$ cat src/rtl/udma_jtag_fifo_rx_pack_if.sv
// rtl/udma_jtag_fifo_rx_pack_if.sv - chunk input, packed-word output and status bundle
interface udma_jtag_fifo_rx_pack_if #(
  parameter int DEPTH = 4
);
  localparam int CW = $clog2(DEPTH) + 1;

  logic          clr_i;
  logic [31:0]   in_data_i;
  logic [1:0]    in_size_i;
  logic          in_valid_i;
  logic          flush_i;
  logic [31:0]   out_data_o;
  logic [2:0]    out_bytes_o;
  logic          out_valid_o;
  logic          out_ready_i;
  logic [CW-1:0] occupancy_o;
  logic          overflow_o;
  logic [7:0]    drop_cnt_o;

  modport slave (
    input  clr_i, in_data_i, in_size_i, in_valid_i, flush_i, out_ready_i,
    output out_data_o, out_bytes_o, out_valid_o, occupancy_o, overflow_o, drop_cnt_o
  );

  modport master (
    output clr_i, in_data_i, in_size_i, in_valid_i, flush_i, out_ready_i,
    input  out_data_o, out_bytes_o, out_valid_o, occupancy_o, overflow_o, drop_cnt_o
  );
endinterface

$ cat src/rtl/udma_jtag_fifo_rx_pack.sv
// rtl/udma_jtag_fifo_rx_pack.sv - packs 8/16/32-bit JTAG chunks into 32-bit words behind a FWFT FIFO
module udma_jtag_fifo_rx_pack #(
  parameter int DEPTH = 4
) (
  input logic                     jtag_tck_i,
  input logic                     jtag_trstn_i,
  udma_jtag_fifo_rx_pack_if.slave bus
);
  localparam int AW = $clog2(DEPTH);
  localparam int CW = AW + 1;

  logic [31:0]   acc_data;
  logic [2:0]    acc_bytes;
  logic          pend_flush;
  logic [31:0]   mem_data [DEPTH];
  logic [2:0]    mem_bytes [DEPTH];
  logic [AW-1:0] wr_ptr;
  logic [AW-1:0] rd_ptr;
  logic [CW-1:0] count;
  logic          overflow;
  logic [7:0]    drop_cnt;

  logic [31:0]   chunk_data;
  logic [2:0]    chunk_bytes;
  logic [31:0]   acc_nxt;
  logic [2:0]    bytes_nxt;
  logic [3:0]    fill;
  logic          pend_flush_nxt;
  logic          push;
  logic [31:0]   push_data;
  logic [2:0]    push_bytes;
  logic          pop;
  logic          full;
  logic          push_ok;
  logic          drop;

  always_comb begin
    case (bus.in_size_i)
      2'd0: begin
        chunk_bytes = 3'd1;
        chunk_data  = {24'd0, bus.in_data_i[7:0]};
      end
      2'd1: begin
        chunk_bytes = 3'd2;
        chunk_data  = {16'd0, bus.in_data_i[15:0]};
      end
      default: begin
        chunk_bytes = 3'd4;
        chunk_data  = bus.in_data_i;
      end
    endcase
  end

  always_comb begin
    acc_nxt        = acc_data;
    bytes_nxt      = acc_bytes;
    pend_flush_nxt = 1'b0;
    push           = 1'b0;
    push_data      = '0;
    push_bytes     = '0;
    fill           = '0;
    // A held full chunk or a deferred flush owns the single push slot first.
    if (acc_bytes == 3'd4 || (pend_flush && acc_bytes != 3'd0)) begin
      push       = 1'b1;
      push_data  = acc_data;
      push_bytes = acc_bytes;
      acc_nxt    = '0;
      bytes_nxt  = '0;
    end
    if (bus.in_valid_i) begin
      fill = {1'b0, bytes_nxt} + {1'b0, chunk_bytes};
      if (fill > 4'd4) begin
        push       = 1'b1;
        push_data  = acc_nxt;
        push_bytes = bytes_nxt;
        acc_nxt    = chunk_data;
        bytes_nxt  = chunk_bytes;
      end else begin
        acc_nxt   = acc_nxt | (chunk_data << {bytes_nxt, 3'b000});
        bytes_nxt = fill[2:0];
        if (bytes_nxt == 3'd4 && !push) begin
          push       = 1'b1;
          push_data  = acc_nxt;
          push_bytes = 3'd4;
          acc_nxt    = '0;
          bytes_nxt  = '0;
        end
      end
    end
    if (bus.flush_i && bytes_nxt != 3'd0) begin
      if (!push) begin
        push       = 1'b1;
        push_data  = acc_nxt;
        push_bytes = bytes_nxt;
        acc_nxt    = '0;
        bytes_nxt  = '0;
      end else begin
        pend_flush_nxt = 1'b1;
      end
    end
  end

  assign pop     = (count != '0) && bus.out_ready_i;
  assign full    = (count == CW'(DEPTH));
  assign push_ok = push && (!full || pop);
  assign drop    = push && full && !pop;

  always_ff @(posedge jtag_tck_i or negedge jtag_trstn_i) begin
    if (!jtag_trstn_i) begin
      acc_data   <= '0;
      acc_bytes  <= '0;
      pend_flush <= 1'b0;
      wr_ptr     <= '0;
      rd_ptr     <= '0;
      count      <= '0;
      overflow   <= 1'b0;
      drop_cnt   <= '0;
      for (int i = 0; i < DEPTH; i++) begin
        mem_data[i]  <= '0;
        mem_bytes[i] <= '0;
      end
    end else if (bus.clr_i) begin
      acc_data   <= '0;
      acc_bytes  <= '0;
      pend_flush <= 1'b0;
      wr_ptr     <= '0;
      rd_ptr     <= '0;
      count      <= '0;
      overflow   <= 1'b0;
      drop_cnt   <= '0;
      for (int i = 0; i < DEPTH; i++) begin
        mem_data[i]  <= '0;
        mem_bytes[i] <= '0;
      end
    end else begin
      acc_data   <= acc_nxt;
      acc_bytes  <= bytes_nxt;
      pend_flush <= pend_flush_nxt;
      if (push_ok) begin
        mem_data[wr_ptr]  <= push_data;
        mem_bytes[wr_ptr] <= push_bytes;
        wr_ptr            <= wr_ptr + 1'b1;
      end
      if (pop) begin
        rd_ptr <= rd_ptr + 1'b1;
      end
      if (push_ok && !pop) begin
        count <= count + 1'b1;
      end else if (!push_ok && pop) begin
        count <= count - 1'b1;
      end
      if (drop) begin
        overflow <= 1'b1;
        if (drop_cnt != 8'hFF) begin
          drop_cnt <= drop_cnt + 1'b1;
        end
      end
    end
  end

  assign bus.out_valid_o = (count != '0);
  assign bus.out_data_o  = (count != '0) ? mem_data[rd_ptr] : '0;
  assign bus.out_bytes_o = (count != '0) ? mem_bytes[rd_ptr] : '0;
  assign bus.occupancy_o = count;
  assign bus.overflow_o  = overflow;
  assign bus.drop_cnt_o  = drop_cnt;
endmodule

$ cat src/flat_wrapper.sv
// flat-port wrapper written by rule: the top's interface ports become plain ports
module udma_jtag_fifo_rx_pack_flat 
#(
  parameter int DEPTH = 4
)
  (jtag_tck_i, jtag_trstn_i, bus_clr_i, bus_in_data_i, bus_in_size_i, bus_in_valid_i, bus_flush_i, bus_out_ready_i, bus_out_data_o, bus_out_bytes_o, bus_out_valid_o, bus_occupancy_o, bus_overflow_o, bus_drop_cnt_o);
  udma_jtag_fifo_rx_pack_if #(.DEPTH(DEPTH)) bus_i ();
  input logic jtag_tck_i;
  input logic jtag_trstn_i;
  input wire logic [$bits(bus_i.clr_i)-1:0] bus_clr_i;
  input wire logic [$bits(bus_i.in_data_i)-1:0] bus_in_data_i;
  input wire logic [$bits(bus_i.in_size_i)-1:0] bus_in_size_i;
  input wire logic [$bits(bus_i.in_valid_i)-1:0] bus_in_valid_i;
  input wire logic [$bits(bus_i.flush_i)-1:0] bus_flush_i;
  input wire logic [$bits(bus_i.out_ready_i)-1:0] bus_out_ready_i;
  output wire logic [$bits(bus_i.out_data_o)-1:0] bus_out_data_o;
  output wire logic [$bits(bus_i.out_bytes_o)-1:0] bus_out_bytes_o;
  output wire logic [$bits(bus_i.out_valid_o)-1:0] bus_out_valid_o;
  output wire logic [$bits(bus_i.occupancy_o)-1:0] bus_occupancy_o;
  output wire logic [$bits(bus_i.overflow_o)-1:0] bus_overflow_o;
  output wire logic [$bits(bus_i.drop_cnt_o)-1:0] bus_drop_cnt_o;
  assign bus_i.clr_i = bus_clr_i;
  assign bus_i.in_data_i = bus_in_data_i;
  assign bus_i.in_size_i = bus_in_size_i;
  assign bus_i.in_valid_i = bus_in_valid_i;
  assign bus_i.flush_i = bus_flush_i;
  assign bus_i.out_ready_i = bus_out_ready_i;
  assign bus_out_data_o = bus_i.out_data_o;
  assign bus_out_bytes_o = bus_i.out_bytes_o;
  assign bus_out_valid_o = bus_i.out_valid_o;
  assign bus_occupancy_o = bus_i.occupancy_o;
  assign bus_overflow_o = bus_i.overflow_o;
  assign bus_drop_cnt_o = bus_i.drop_cnt_o;
  udma_jtag_fifo_rx_pack #(.DEPTH(DEPTH)) u_core (.jtag_tck_i(jtag_tck_i), .jtag_trstn_i(jtag_trstn_i), .bus(bus_i));
endmodule
$ cat config.mk
export PLATFORM = ihp-sg13g2
export DESIGN_NAME = udma_jtag_fifo_rx_pack_flat
export DESIGN_NICKNAME = d
export VERILOG_FILES = /design/src/rtl/udma_jtag_fifo_rx_pack_if.sv /design/src/rtl/udma_jtag_fifo_rx_pack.sv /design/src/flat_wrapper.sv
export SDC_FILE = /design/constraint.sdc
export NUM_CORES = 1
export LEC_CHECK = 0
export ABC_AREA = 1
export BUFFER_PORTS_ARGS = -buffer_cell sg13g2_buf_4
export CAP_MARGIN = 0
export CORE_ASPECT_RATIO = 1.4
export CORE_MARGIN = 20
export CORE_UTILIZATION = 32
export CTS_CLUSTER_DIAMETER = 60
export DETAILED_ROUTE_END_ITERATION = 7
export GPL_TIMING_DRIVEN = 0
export PLACE_DENSITY = 0.59
export SYNTH_ARGS = -nofsm -noshare
export SYNTH_HDL_FRONTEND = slang
export SYNTH_SLANG_ARGS = --single-unit
$ cat constraint.sdc
create_clock -name jtag_tck_i -period 5 [get_ports jtag_tck_i]
set_input_delay 1 -clock jtag_tck_i [delete_from_list [all_inputs] [get_ports jtag_tck_i]]
set_output_delay 1 -clock jtag_tck_i [all_outputs]
set_load 0.02 [all_outputs]
# ---- Word level (Yosys, flattened, before mapping)
# Cells that the tools add are included.
dict set report totals {
  wordCells 127
  inputBits 40
  output_inout_bits 48
  reg_bits 192
}
dict set report op_classes {
  n_mux 66
  magnitude_cmp 4
  add_sub_neg 6
  shift 1
  reduce_logical 26
  bitwise 3
  n_eq_ne 5
}
# operator count
set ops {}
lappend ops {{two-way mux 32 bit} 17}
lappend ops {{two-way mux 128 bit} 2}
lappend ops {{bitwise mux 128 bit} 1}
lappend ops {{binary-select mux 32 bit (select 2 bit)} 1}
lappend ops {{demux 32 bit (select 2 bit)} 1}
lappend ops {{case mux 32 bit (2 select lines)} 1}
lappend ops {{two-way mux 3 bit} 20}
lappend ops {{bitwise OR 32 bit} 1}
lappend ops {{left shift 32 x 6 -> 32 bit} 1}
lappend ops {{two-way mux 12 bit} 2}
lappend ops {{two-way mux 8 bit} 3}
lappend ops {{bitwise mux 12 bit} 1}
lappend ops {{nonzero test 3 bit} 4}
lappend ops {{logical AND 1 bit} 10}
lappend ops {{two-way mux 1 bit} 10}
lappend ops {{== test 3 bit, second input constant} 3}
lappend ops {{adder 8 x 1 -> 8 bit, second input constant} 1}
lappend ops {{two-way mux 2 bit} 4}
lappend ops {{!= test 8 bit, second input constant} 1}
lappend ops {{nonzero test 2 bit} 4}
lappend ops {{binary-select mux 3 bit (select 2 bit)} 1}
lappend ops {{demux 3 bit (select 2 bit)} 1}
lappend ops {{>= comparator 3 bit, second input constant} 2}
lappend ops {{NOT 2 -> 3 bit} 2}
lappend ops {{12 further kinds} 17}

# ---- Logic depth before layout (Yosys ltp)
# Gate-level depths: netlist of run 1.
dict set report depth {
  word_depth 19
  depth_mapped 25
  ltp_nobuf 23
}

# ---- Worst setup path before layout of run 1
# Ideal clock, no wire load.
dict set report synth_timing {
  kind {input-to-reg}
  from {input port bus_in_size_i[1]}
  to {register u_core.mem_data[121] in the netlist's numbering}
  required_time_ps 4872
  path_slack_ps 2495
  arrival_ps 2378
  cell_stages 19
  setup_ps 128
  path_buffers 2
  path_cell_list {buf_2 nor2_1 xnor2_1 nor2_2 nand2_2 nand2_2 nand3_1 nand2_2 nor2_2 nand2_2 nand2_2 nand2_2 nand2_2 nor3_2 inv_2 nor2_2 buf_8 nand2_1 o21ai_1}
}
dict set report synth_via {
  elab_chain_len 14
  word_cells_on_any_way 32
  classes_between {add/sub (1); order compare (1); eq/ne (2); shift (1); mux (20); bitwise (1); reduce/logical (6)}
}
# element line
set synth_lines {}
lappend synth_lines {{start, declared} flat_wrapper.sv:12} ;# input wire logic [$bits(bus_i.in_size_i)-1:0] bus_in_size_i;
lappend synth_lines {{branches (longest 14 deep; another with adder 3 x 3 -> 4 bit)} n/a}
lappend synth_lines {{end signal, assigned by index} udma_jtag_fifo_rx_pack.sv:140} ;# mem_data[wr_ptr] <= push_data;
lappend synth_lines {{end, declared} udma_jtag_fifo_rx_pack.sv:15} ;# logic [31:0] mem_data [DEPTH];
# Several ways; the timed one is not identified. The select of a mux whose other input is x is not followed.
# A chain may end at the register's enable or synchronous reset.

# ---- Final worst setup path of run 1
dict set report layout_timing {
  from {register u_core.rd_ptr[1]}
  to {output port bus_out_data_o[27]}
}
dict set report layout_via {
  elab_chain_len 5
}
# element line
set layout_lines {}
lappend layout_lines {{start, declared} udma_jtag_fifo_rx_pack.sv:18} ;# logic [AW-1:0] rd_ptr;
lappend layout_lines {{start signal, assigned} udma_jtag_fifo_rx_pack.sv:145} ;# rd_ptr <= rd_ptr + 1'b1;
lappend layout_lines {{NOT 2 -> 3 bit (implied by the code)} udma_jtag_fifo_rx_pack.sv:162} ;# assign bus.out_data_o = (count != '0) ? mem_data[rd_ptr] : '0;
lappend layout_lines {{binary-select mux 32 bit (select 2 bit)} udma_jtag_fifo_rx_pack.sv:162}
lappend layout_lines {{two-way mux 32 bit (implied by the code) (2 in series)} udma_jtag_fifo_rx_pack.sv:162}
lappend layout_lines {{two-way mux 32 bit} udma_jtag_fifo_rx_pack.sv:162}
lappend layout_lines {{end, declared} flat_wrapper.sv:16} ;# output wire logic [$bits(bus_i.out_data_o)-1:0] bus_out_data_o;
# Every way passes these cells. The select of a mux whose other input is x is not followed.

==> flow_metrics.py, run 1 <==
metrics = {
    "placement": {
        "place_hpwl_um": 46600,
        "place_area_um2": 22700,
        "place.gp.congestion": 0.521,
        "port_buffers": 84,
    },
    "clock_network": {
        "clk_pin_slew_ps": 20,
        "clk_latency_ps": 300,
        "cts-resized-gates": 0,
        "cts_inserted_buffers": 49,
        "ctsHoldBuffers": 0,
        "cts_root_buf": "buf_16",
        "htreeDepth": 5,
        "tritoncts": "done",
        "clockBufferDepth": 3,
        "cts_setup_buffers": 0,
        "cts_sinks": 192,
    },
    "final_layout": {
        "num-fill-cells": 3998,
        "antennaDiodeCount": 0,
        "layout_commonest_cell": "o21ai_1",
        "syn_to_final_growth_pct": 21.5,
        "regArea_um2": 9410,
        "multi_input_area_um2": 8660,
        "nNetsFinal": 1805,
        "final_cell_mix": "o21ai_1 (293), inv_1 (217), nand2_1 (199)",
        "drive_gt1_share_pct": 13.7,
        "stdcell_area_um2": 24900,
    },
    "sta": {
        "worst-slew-pin-transition_ps": 601,
        "fmax_mhz": 316,
        "whs_ps": 288,
        "slew_violations": 0,
        "timing.final.crit_share_pct": 63.4,
        "tns_ps": 0,
        "rsz0062_at_grt": "no",
        "hold_viol_final": 0,
        "drv_fanout": 1,
        "fin_skew_ps": 10.4,
        "setup_viol": 0,
        "slew_headroom_pct": 76.0,
        "fin_crit_ps": 3170,
    },
    "global_routing": {
        "antenna_found_initial": 0,
        "grt_pass1_vias": 11568,
        "grt_max_degree": 17,
        "track_usage_pct": 8.92,
        "grt_pass1_wl_um": 86600,
        "grt-ovfl-total": 0,
    },
    "yosys": {
        "ys_seq_area_share_pct": 45.9,
        "synth.top_cell.area_share_pct": 45.9,
        "synth_area_um2": 20500,
        "yosysUniqueCellTypes": 30,
        "yosysTopAreaCell": "dfrbpq_1",
        "syn_nets": 1536,
        "synthTopCellsByArea": "dfrbpq_1 (46%), o21ai_1 (13%), a21oi_1 (8.4%)",
        "netlist_instances": 1496,
        "synth.avg_cell_area_um2": 13.7,
        "synth.yosys.warnings": 1,
        "synth-seq-cells": 192,
        "synthFlopType": "dfrbpq_1",
    },
    "run_status": {
        "status": "finished with violations",
        "violations": "fanout limit",
    },
    "hold_path": {
        "holdPathEnd": "u_core.mem_bytes[1]",
        "hold_depth": 2,
        "hp-class": "flip-flop to flip-flop",
        "min-delay-start": "u_core.mem_bytes[1]",
    },
    "floorplanning": {
        "coreArea_um2": 63000,
        "ios": 88,
        "die_w_um": 254,
        "fp.dieArea_um2": 86200,
        "start_util_pct": 32.6,
        "tap_cells": 0,
        "num_rows": 78,
        "die_h_um": 340,
    },
    "routing": {
        "dr.pass1.iters": 5,
        "drcViolationCount": 0,
        "dr_total_vias": 11648,
        "ant_nets": 0,
        "routedWlPerCell_um": 33.3,
        "drt_iter0_drc": 881,
        "viasPerCell": 6.61,
        "wl_um": 58600,
    },
    "worst_setup_path": {
        "reg2reg_slack_ps": 1940,
        "start_kind": "flip-flop",
        "timing.rr.end": "u_core.mem_data[92]",
        "crit_required_ps": 4000,
        "r2r_cells": 20,
        "arrival_ps": 2170,
        "startpoint": "u_core.rd_ptr[1]",
        "end_kind": "output pin",
        "crit_type": "flip-flop to output pin",
        "reg2reg_from": "u_core.acc_bytes[1]",
        "crit_path_max_fanout": 8,
    },
    "pwr": {
        "p_leak_nw": 2530,
        "peakVddDrop_uv": 9270,
        "power_density_nw_per_um2": 213,
        "finalPower_mw": 5.30,
    },
    "run": {
        "maxCapViolCount": 0,
    },
}
==> critical path, cell delays in order (launching register included) <==
cell,delay (ps)
dfrbpq_1,160
buf_1,100
buf_1,240
inv_1,150
buf_1,210
buf_1,180
buf_1,210
a21oi_1,130
o21ai_1,80
a21oi_1,210
buf_4,180
==> synth_stat cells, types with 8 or more instances <==
| master | instances |
|---|---|
| a21o_1 | 8 |
| a21oi_1 | 190 |
| a221oi_1 | 11 |
| a22oi_1 | 38 |
| buf_1 | 64 |
| buf_2 | 16 |
| buf_8 | 21 |
| dfrbpq_1 | 192 |
| inv_1 | 217 |
| nand2_1 | 199 |
| nand2_2 | 36 |
| nand2b_1 | 21 |
| nand3_1 | 42 |
| nor2_1 | 54 |
| nor2_2 | 12 |
| nor2b_1 | 40 |
| nor3_1 | 10 |
| o21ai_1 | 293 |
==> cell families after synthesis <==
| kind of cell | synth area share [%] |
|---|---|
| AND/OR/NAND/NOR | 17.3 |
| XOR/XNOR | 0.212 |
| AO/OA/AOI/OAI | 24.7 |
| flip-flops | 45.9 |
| buffers and inverters | 11.9 |
==> worst max-delay path by stage <==
stage               slack [ps]  cells after the start              endpoint
global placement          1960                     14   u_core.mem_data[94]
CTS                       1760                     10    bus_out_data_o[27]
global route              1610                     10    bus_out_data_o[27]
floorplan                 2490                     19  u_core.mem_data[121]
finish                    1830                     10    bus_out_data_o[27]
detailed placement        1540                     17   u_core.mem_data[92]
==> where the power goes <==
group          switching, mW  internal (mW)
registers             0.0296           2.19
clock network          0.571           1.42
logic                  0.717          0.378
==> cell type report <==
cell class	count	area share [%]
multi-input combinational	971	34.7
buffer	105	4.67
sequential	192	37.7
inverter	228	5.15
timing repair buffer	218	8.79
clock buffer	49	8.92
==> per-stage QoR <==
stage | std cells | setup WS (ps) | utilization, %
detailed placement | 1714 | 1540 | 36.1
floorplan | 1496 | 2490 | -
global placement | 1580 | 1960 | 34.5
global route | 1763 | 1610 | 39.6
CTS | 1763 | 1760 | 39.6
finish | 1763 | 1830 | 39.6
==> registers in the layout, indices dropped and copies added, names as in the netlist <==
name and count:
u_core.acc_data 32, u_core.acc_bytes 3, u_core.mem_bytes 12, u_core.wr_ptr 2, u_core.bus.overflow_o 1, u_core.bus.occupancy_o 3
u_core.rd_ptr 2, u_core.bus.drop_cnt_o 8, u_core.pend_flush 1, u_core.mem_data 128
==> metal layers <==
layer	global-route usage (%)	vias to the layer above	wire length, µm
Metal1	-	5607	-
Metal4	1.20	12	5320
Metal5	0	-	73
Metal3	13.2	497	24500
Metal2	22.3	5532	28700
(Power assumes the default switching activity.)
==> inputs of run 2 (changes only) <==
--- a/config.mk
+++ b/config.mk
@@ -5,7 +5,7 @@
 export SDC_FILE = /design/constraint.sdc
 export NUM_CORES = 1
 export LEC_CHECK = 0
-export ABC_AREA = 1
+export ABC_AREA = 0
 export BUFFER_PORTS_ARGS = -buffer_cell sg13g2_buf_4
 export CAP_MARGIN = 0
 export CORE_ASPECT_RATIO = 1.4
==> constraint.sdc (replaced) <==
create_clock -name jtag_tck_i -period 2.95 [get_ports jtag_tck_i]
set_input_delay 0.59 -clock jtag_tck_i [delete_from_list [all_inputs] [get_ports jtag_tck_i]]
set_output_delay 0.59 -clock jtag_tck_i [all_outputs]
set_load 0.02 [all_outputs]
==> run 2 against run 1 <==
The flow still finishes with violations (fanout limit). Critical path depth is 3 lower. Synthesized cell count is 25% lower. Worst hold slack worse by 8.0 ps. Flip-flop and latch count stayed put. Die area is 4.8% lower. Clock-buffer cell count stayed put. Wire length is 9.9% lower. Via count is 15% lower. Worst setup slack worse by 1700 ps. Largest cell class unchanged.
==> flow_metrics.py, run 2 <==
metrics = {
    "run_status": {
        "status": "finished with violations",
        "violations": "fanout limit",
    },
    "global_routing": {
        "grt_pass1_wl_um": 77000,
        "antenna_found_initial": 0,
        "grt_max_degree": 17,
        "grt_use_metal4_pct": 0.573,
        "track_usage_pct": 8.47,
        "grt-ovfl-total": 0,
        "grt_util_metal3_pct": 11.8,
        "use_metal2_pct": 22.8,
        "gr-max-usage-layer": "Metal2",
        "grt_pass1_vias": 9674,
    },
    "clock_network": {
        "clk_latency_ps": 300,
        "tritoncts": "done",
        "cts_sinks": 192,
        "cts_root_buf": "buf_16",
        "cts_inserted_buffers": 49,
        "clockBufferDepth": 3,
        "clk_pin_slew_ps": 20,
        "htreeDepth": 5,
    },
    "worst_setup_path": {
        "crit_type": "flip-flop to output pin",
        "end_kind": "output pin",
        "arrival_ps": 2200,
        "reg2reg_from": "u_core.acc_bytes[1]",
        "crit_required_ps": 2360,
        "startpoint": "u_core.rd_ptr[0]",
        "crit_path_max_fanout": 8,
        "start_kind": "flip-flop",
    },
    "yosys": {
        "netlist_instances": 1126,
        "synth-seq-cells": 192,
        "syn_nets": 1166,
        "synthFlopType": "dfrbpq_1",
        "synth.top_cell.area_share_pct": 48.5,
        "synth.yosys.warnings": 1,
        "synth.most_common_cell": "dfrbpq_1",
        "yosysTopAreaCell": "dfrbpq_1",
        "ys_seq_area_share_pct": 48.5,
        "synth_area_um2": 19400,
        "synth_common_cells": "dfrbpq_1 (192), o21ai_1 (187), nand2_1 (167), a22oi_1 (64), and2_1 (60)",
        "synthTopCellsByArea": "dfrbpq_1 (49%), o21ai_1 (8.8%), mux4_1 (6.9%)",
        "synth.avg_cell_area_um2": 17.2,
        "yosysUniqueCellTypes": 38,
    },
    "final_layout": {
        "top_regs": "u_core.mem_data (128), u_core.acc_data (32), u_core.mem_bytes (12)",
        "layout_commonest_cell": "dfrbpq_1",
        "syn_to_final_growth_pct": 22.0,
        "nNetsFinal": 1414,
        "final_cell_mix": "dfrbpq_1 (192), o21ai_1 (187), nand2_1 (167)",
        "fin_util_pct": 39.7,
        "antennaDiodeCount": 0,
        "stdcell_area_um2": 23600,
        "largest_reg_flops": 128,
        "top_register": "u_core.mem_data",
        "drive_gt1_share_pct": 15.7,
    },
    "routing": {
        "drcViolationCount": 0,
        "drt_iter0_drc": 728,
        "dr.pass1.iters": 5,
        "ant_nets": 0,
        "wl_um": 52800,
        "dr_total_vias": 9899,
        "routedWlPerCell_um": 38.5,
        "viasPerCell": 7.22,
    },
    "sta": {
        "timing.final.crit_share_pct": 94.7,
        "rsz0062_at_grt": "no",
        "fin_skew_ps": 21.4,
        "hold_viol_final": 0,
        "fin_crit_ps": 2790,
        "worst-slew-pin-transition_ps": 594,
        "slew_headroom_pct": 76.3,
        "fmax_mhz": 358,
        "slew_violations": 0,
        "drv_fanout": 1,
        "setup_viol": 0,
        "setup_slack_ps": 157,
        "whs_ps": 280,
    },
    "pwr": {
        "p_leak_nw": 2410,
        "peakVddDrop_uv": 4430,
        "power_density_nw_per_um2": 343,
        "finalPower_mw": 8.10,
    },
    "floorplanning": {
        "tap_cells": 0,
        "die_w_um": 248,
        "num_rows": 76,
        "ios": 88,
        "fp.dieArea_um2": 82100,
        "coreArea_um2": 59600,
        "die_h_um": 331,
        "start_util_pct": 32.5,
    },
    "placement": {
        "port_buffers": 82,
        "post-place-ws_ps": -126,
        "place_hpwl_um": 42100,
        "place.gp.congestion": 0.498,
        "place_area_um2": 21400,
    },
    "hold_path": {
        "hp-class": "flip-flop to flip-flop",
        "min-delay-start": "u_core.mem_data[34]",
    },
    "run": {
        "maxCapViolCount": 0,
    },
}
[run 2: changes by cell type in the layout (fill, tap and decap cells not counted), moves of 35 or more]
| cell | previous run | this run |
|---|---|---|
| a21oi_1 | 190 | 26 |
| o21ai_1 | 293 | 187 |
| mux4_1 | 0 | 35 |
| buf_1 | 198 | 152 |
| inv_1 | 217 | 16 |
| and2_1 | 4 | 60 |
[run 2: area by class of cell]
cell class                 instances  area (µm²)
multi-input combinational        809        8610
fill                            3676       35900
buffer                           109        1280
timing repair buffer             197        2030
inverter                          16        87.1
clock buffer                      49        2220
sequential                       192        9410
[run 2: critical path, stage by stage (launching register included)]
cell and delay, ps:
dfrbpq_1 170, buf_1 170, buf_1 350, buf_1 260, buf_1 420, mux4_1 360
and2_1 90, buf_4 80
[run 2: metrics by stage]
stage	TNS, ps	instances
global route	0	1372
detailed placement	-1940	1323
CTS	0	1372
global placement	0	1208
finish	0	1372
floorplan	0	1126
[run 2: logic make-up after synthesis]
kind of cell	synth area share (%)
flip-flops	48.5
buffers and inverters	7.08
multiplexers	7.82
AO/OA/AOI/OAI	17.4
XOR/XNOR	0.749
AND/OR/NAND/NOR	18.4
[run 2: power by group]
group	switching, mW	internal, mW
registers	0.0280	3.62
clock network	0.960	2.41
logic	0.582	0.503
[run 2: path summary, 6_finish.rpt]
kind                                       end  slack [ps]  cells past startpoint
setup / recovery            bus_out_data_o[11]         160                      7
hold / removal             u_core.mem_data[34]         280                      2
setup reg to reg           u_core.mem_data[15]         170                     16
hold reg to reg            u_core.mem_data[34]         280                      2
max in group asynchronous  u_core.mem_bytes[9]        1500                      5
min in group asynchronous  u_core.mem_data[22]         670                      2
[run 2: routing by layer]
metal	wire (µm)	share of wire, %
Metal2	28200	53
Metal3	21100	40
Metal4	3540	6.7
Metal5	6	0.011
[run 2: what timing repair did]
action / in CTS / in global routing
setup endpoints to repair: 0 / 10
setup buffers: 0 / 0
resized for setup: 0 / 3
hold buffers: 0 / 0
==> inputs of run 3 (changes only) <==
--- a/config.mk
+++ b/config.mk
@@ -9,7 +9,6 @@
 export BUFFER_PORTS_ARGS = -buffer_cell sg13g2_buf_4
 export CAP_MARGIN = 0
 export CORE_ASPECT_RATIO = 1.4
-export CORE_MARGIN = 20
 export CORE_UTILIZATION = 32
 export CTS_CLUSTER_DIAMETER = 60
 export DETAILED_ROUTE_END_ITERATION = 7
==> run 3 against run 2 <==
The run still ends with fanout limit unresolved. Combinational power is essentially flat. Worst hold slack is essentially flat. Clock-buffer cell count is the same. Sequential share of layout area is essentially flat. Design area is essentially flat. Highest routed layer unchanged. Worst setup slack lost 8.2 ps. Total power grew 0.25%. First-iteration DRC count grew 11%. Utilization is essentially flat. Clock power is essentially flat. Cell count grew 0.15%.
==> flow_metrics.py, run 3 (synthesis gave the netlist of run 2 again) <==
metrics = {
    "run_status": {
        "status": "finished with violations",
        "violations": "fanout limit",
    },
    "floorplanning": {
        "coreArea_um2": 59600,
        "tap_cells": 0,
        "die_h_um": 326,
        "num_rows": 76,
        "start_util_pct": 32.5,
        "fp.dieArea_um2": 79200,
        "ios": 88,
        "die_w_um": 243,
    },
    "sta": {
        "hold_viol_final": 0,
        "slew_headroom_pct": 77.9,
        "fin_crit_ps": 2800,
        "fmax_mhz": 357,
        "drv_fanout": 1,
        "timing.final.crit_share_pct": 94.9,
        "slew_violations": 0,
        "setup_viol": 0,
        "setup_slack_ps": 149,
        "fin_skew_ps": 10.3,
        "worst-slew-pin-transition_ps": 555,
        "rsz0062_at_grt": "no",
    },
    "global_routing": {
        "antenna_found_initial": 0,
        "track_usage_pct": 8.87,
        "grt_pass1_wl_um": 77800,
        "grt_pass1_vias": 9861,
        "grt-ovfl-total": 0,
        "grt_max_degree": 17,
    },
    "hold_path": {
        "min-delay-start": "u_core.mem_bytes[3]",
        "hp-class": "flip-flop to flip-flop",
        "holdPathEnd": "u_core.mem_bytes[3]",
        "hold_depth": 2,
    },
    "worst_setup_path": {
        "crit_path_max_fanout": 8,
        "crit_type": "flip-flop to output pin",
        "reg2reg_from": "u_core.acc_bytes[1]",
        "timing.rr.end": "u_core.mem_data[46]",
        "crit_required_ps": 2360,
        "critPathMostFrequentCell": "buf_1",
        "reg2reg_slack_ps": 190,
        "path_cells": "buf_1 > buf_1 > buf_1 > buf_1 > mux4_1 > and2_1 > buf_4",
        "arrival_ps": 2210,
        "crit_slowest_cell": "buf_1",
        "r2r_cells": 16,
        "end_kind": "output pin",
        "max_stage_delay_ps": 420,
        "start_kind": "flip-flop",
        "startpoint": "u_core.rd_ptr[0]",
    },
    "placement": {
        "place_hpwl_um": 42200,
        "port_buffers": 82,
        "dpl.cell_count": 1323,
        "place.gp.congestion": 0.504,
        "post-place-ws_ps": -157,
    },
    "routing": {
        "wl_metal3_um": 21500,
        "routedWlPerCell_um": 38.7,
        "drt_iter0_drc": 809,
        "drcViolationCount": 0,
        "highest_layer": "Metal5",
        "dr.pass1.iters": 5,
        "wl_um": 53200,
        "ant_nets": 0,
        "metal2_length_um": 27500,
        "dr_total_vias": 9961,
        "viasPerCell": 7.25,
        "dr_wl_metal4_um": 4190,
    },
    "clock_network": {
        "cts_sinks": 192,
        "tritoncts": "done",
        "cts-resized-gates": 0,
        "clockBufferDepth": 3,
        "clk_pin_slew_ps": 20,
        "clk_latency_ps": 300,
        "cts_inserted_buffers": 49,
        "htreeDepth": 5,
        "cts_root_buf": "buf_16",
    },
    "pwr": {
        "seqPwrFrac_pct": 44.9,
        "peakVddDrop_uv": 33400,
        "switching_share_pct": 19.6,
        "combPwrFrac_pct": 13.5,
        "internal-power_mw": 6.53,
        "p_leak_nw": 2400,
        "power_density_nw_per_um2": 343,
        "power_frac_clock_pct": 41.6,
        "p_switching_mw": 1.59,
    },
    "final_layout": {
        "antennaDiodeCount": 0,
        "num-fill-cells": 3706,
        "layout_commonest_cell": "dfrbpq_1",
        "top_register": "u_core.mem_data",
        "drive_gt1_share_pct": 15.6,
        "syn_to_final_growth_pct": 22.1,
        "fin_util_pct": 39.7,
        "nNetsFinal": 1416,
        "largest_reg_flops": 128,
        "top_regs": "u_core.mem_data (128), u_core.acc_data (32), u_core.mem_bytes (12)",
        "layout.cells.non_filler": 1374,
        "final_cell_mix": "dfrbpq_1 (192), o21ai_1 (187), nand2_1 (167)",
    },
    "run": {
        "maxCapViolCount": 0,
    },
}
run 3: changes by cell type in the layout (fill, tap and decap cells not counted), sizes merged:
| cell | before | now |
|---|---|---|
| buf | 355 | 357 |
run 3: layer usage:
metal | global-route usage, % | vias up
Metal1 | - | 4695
Metal2 | 22.9 | 4770
Metal3 | 12.7 | 486
Metal4 | 0.907 | 10
Metal5 | 0 | -
run 3: repair_timing:
item	CTS	global route
hold buffers	0	0
setup buffers	0	2
setup endpoints to repair	0	5
run 3: worst max-delay path: cells and delay by family (launching register included):
family	cells	cell delay [ps]
buffers and inverters	5	1270
DFF	1	170
and+or+nand+nor	1	100
muxes	1	360
run 3: through the flow:
stage | area [µm²] | setup TNS, ps | hold WS (ps) | power [mW]
6_report | 23700 | 0 | 280 | 8.12
3_5_place_dp | 21400 | -2330 | 276 | 4.76
3_3_place_gp | 20600 | 0 | 271 | 4.68
4_1_cts | 23600 | 0 | 281 | 8.12
2_1_floorplan | 19400 | 0 | 262 | 4.37
5_1_grt | 23700 | 0 | 292 | 8.32
run 3: worst max-delay path by stage:
stage / end / slack, ps / cells after the start
2_1_floorplan: u_core.mem_data[20] / 930 / 12
3_3_place_gp: u_core.mem_data[47] / 350 / 11
3_5_place_dp: u_core.mem_data[85] / -160 / 15
4_1_cts: bus_out_data_o[29] / 110 / 7
5_1_grt: u_core.mem_data[81] / 20 / 17
6_report: bus_out_data_o[29] / 150 / 7
run 3: area by class of cell:
class / instances / area, µm² / area share [%]
Buffer: 109 / 1280 / 5.43
Clock buffer: 49 / 2220 / 9.40
Inverter: 16 / 87.1 / 0.368
Multi-Input combinational cell: 809 / 8600 / 36.4
Sequential cell: 192 / 9410 / 39.8
Timing Repair Buffer: 199 / 2050 / 8.68
run 3: power by group through the flow:
stage | Combinational, mW | Clock [mW] | Sequential (mW)
3_3_place_gp | 0.996 | 0 | 3.68
5_1_grt | 1.17 | 3.50 | 3.65
2_1_floorplan | 0.698 | 0 | 3.67
4_1_cts | 1.09 | 3.38 | 3.65
6_report | 1.09 | 3.38 | 3.65
3_5_place_dp | 1.09 | 0 | 3.67
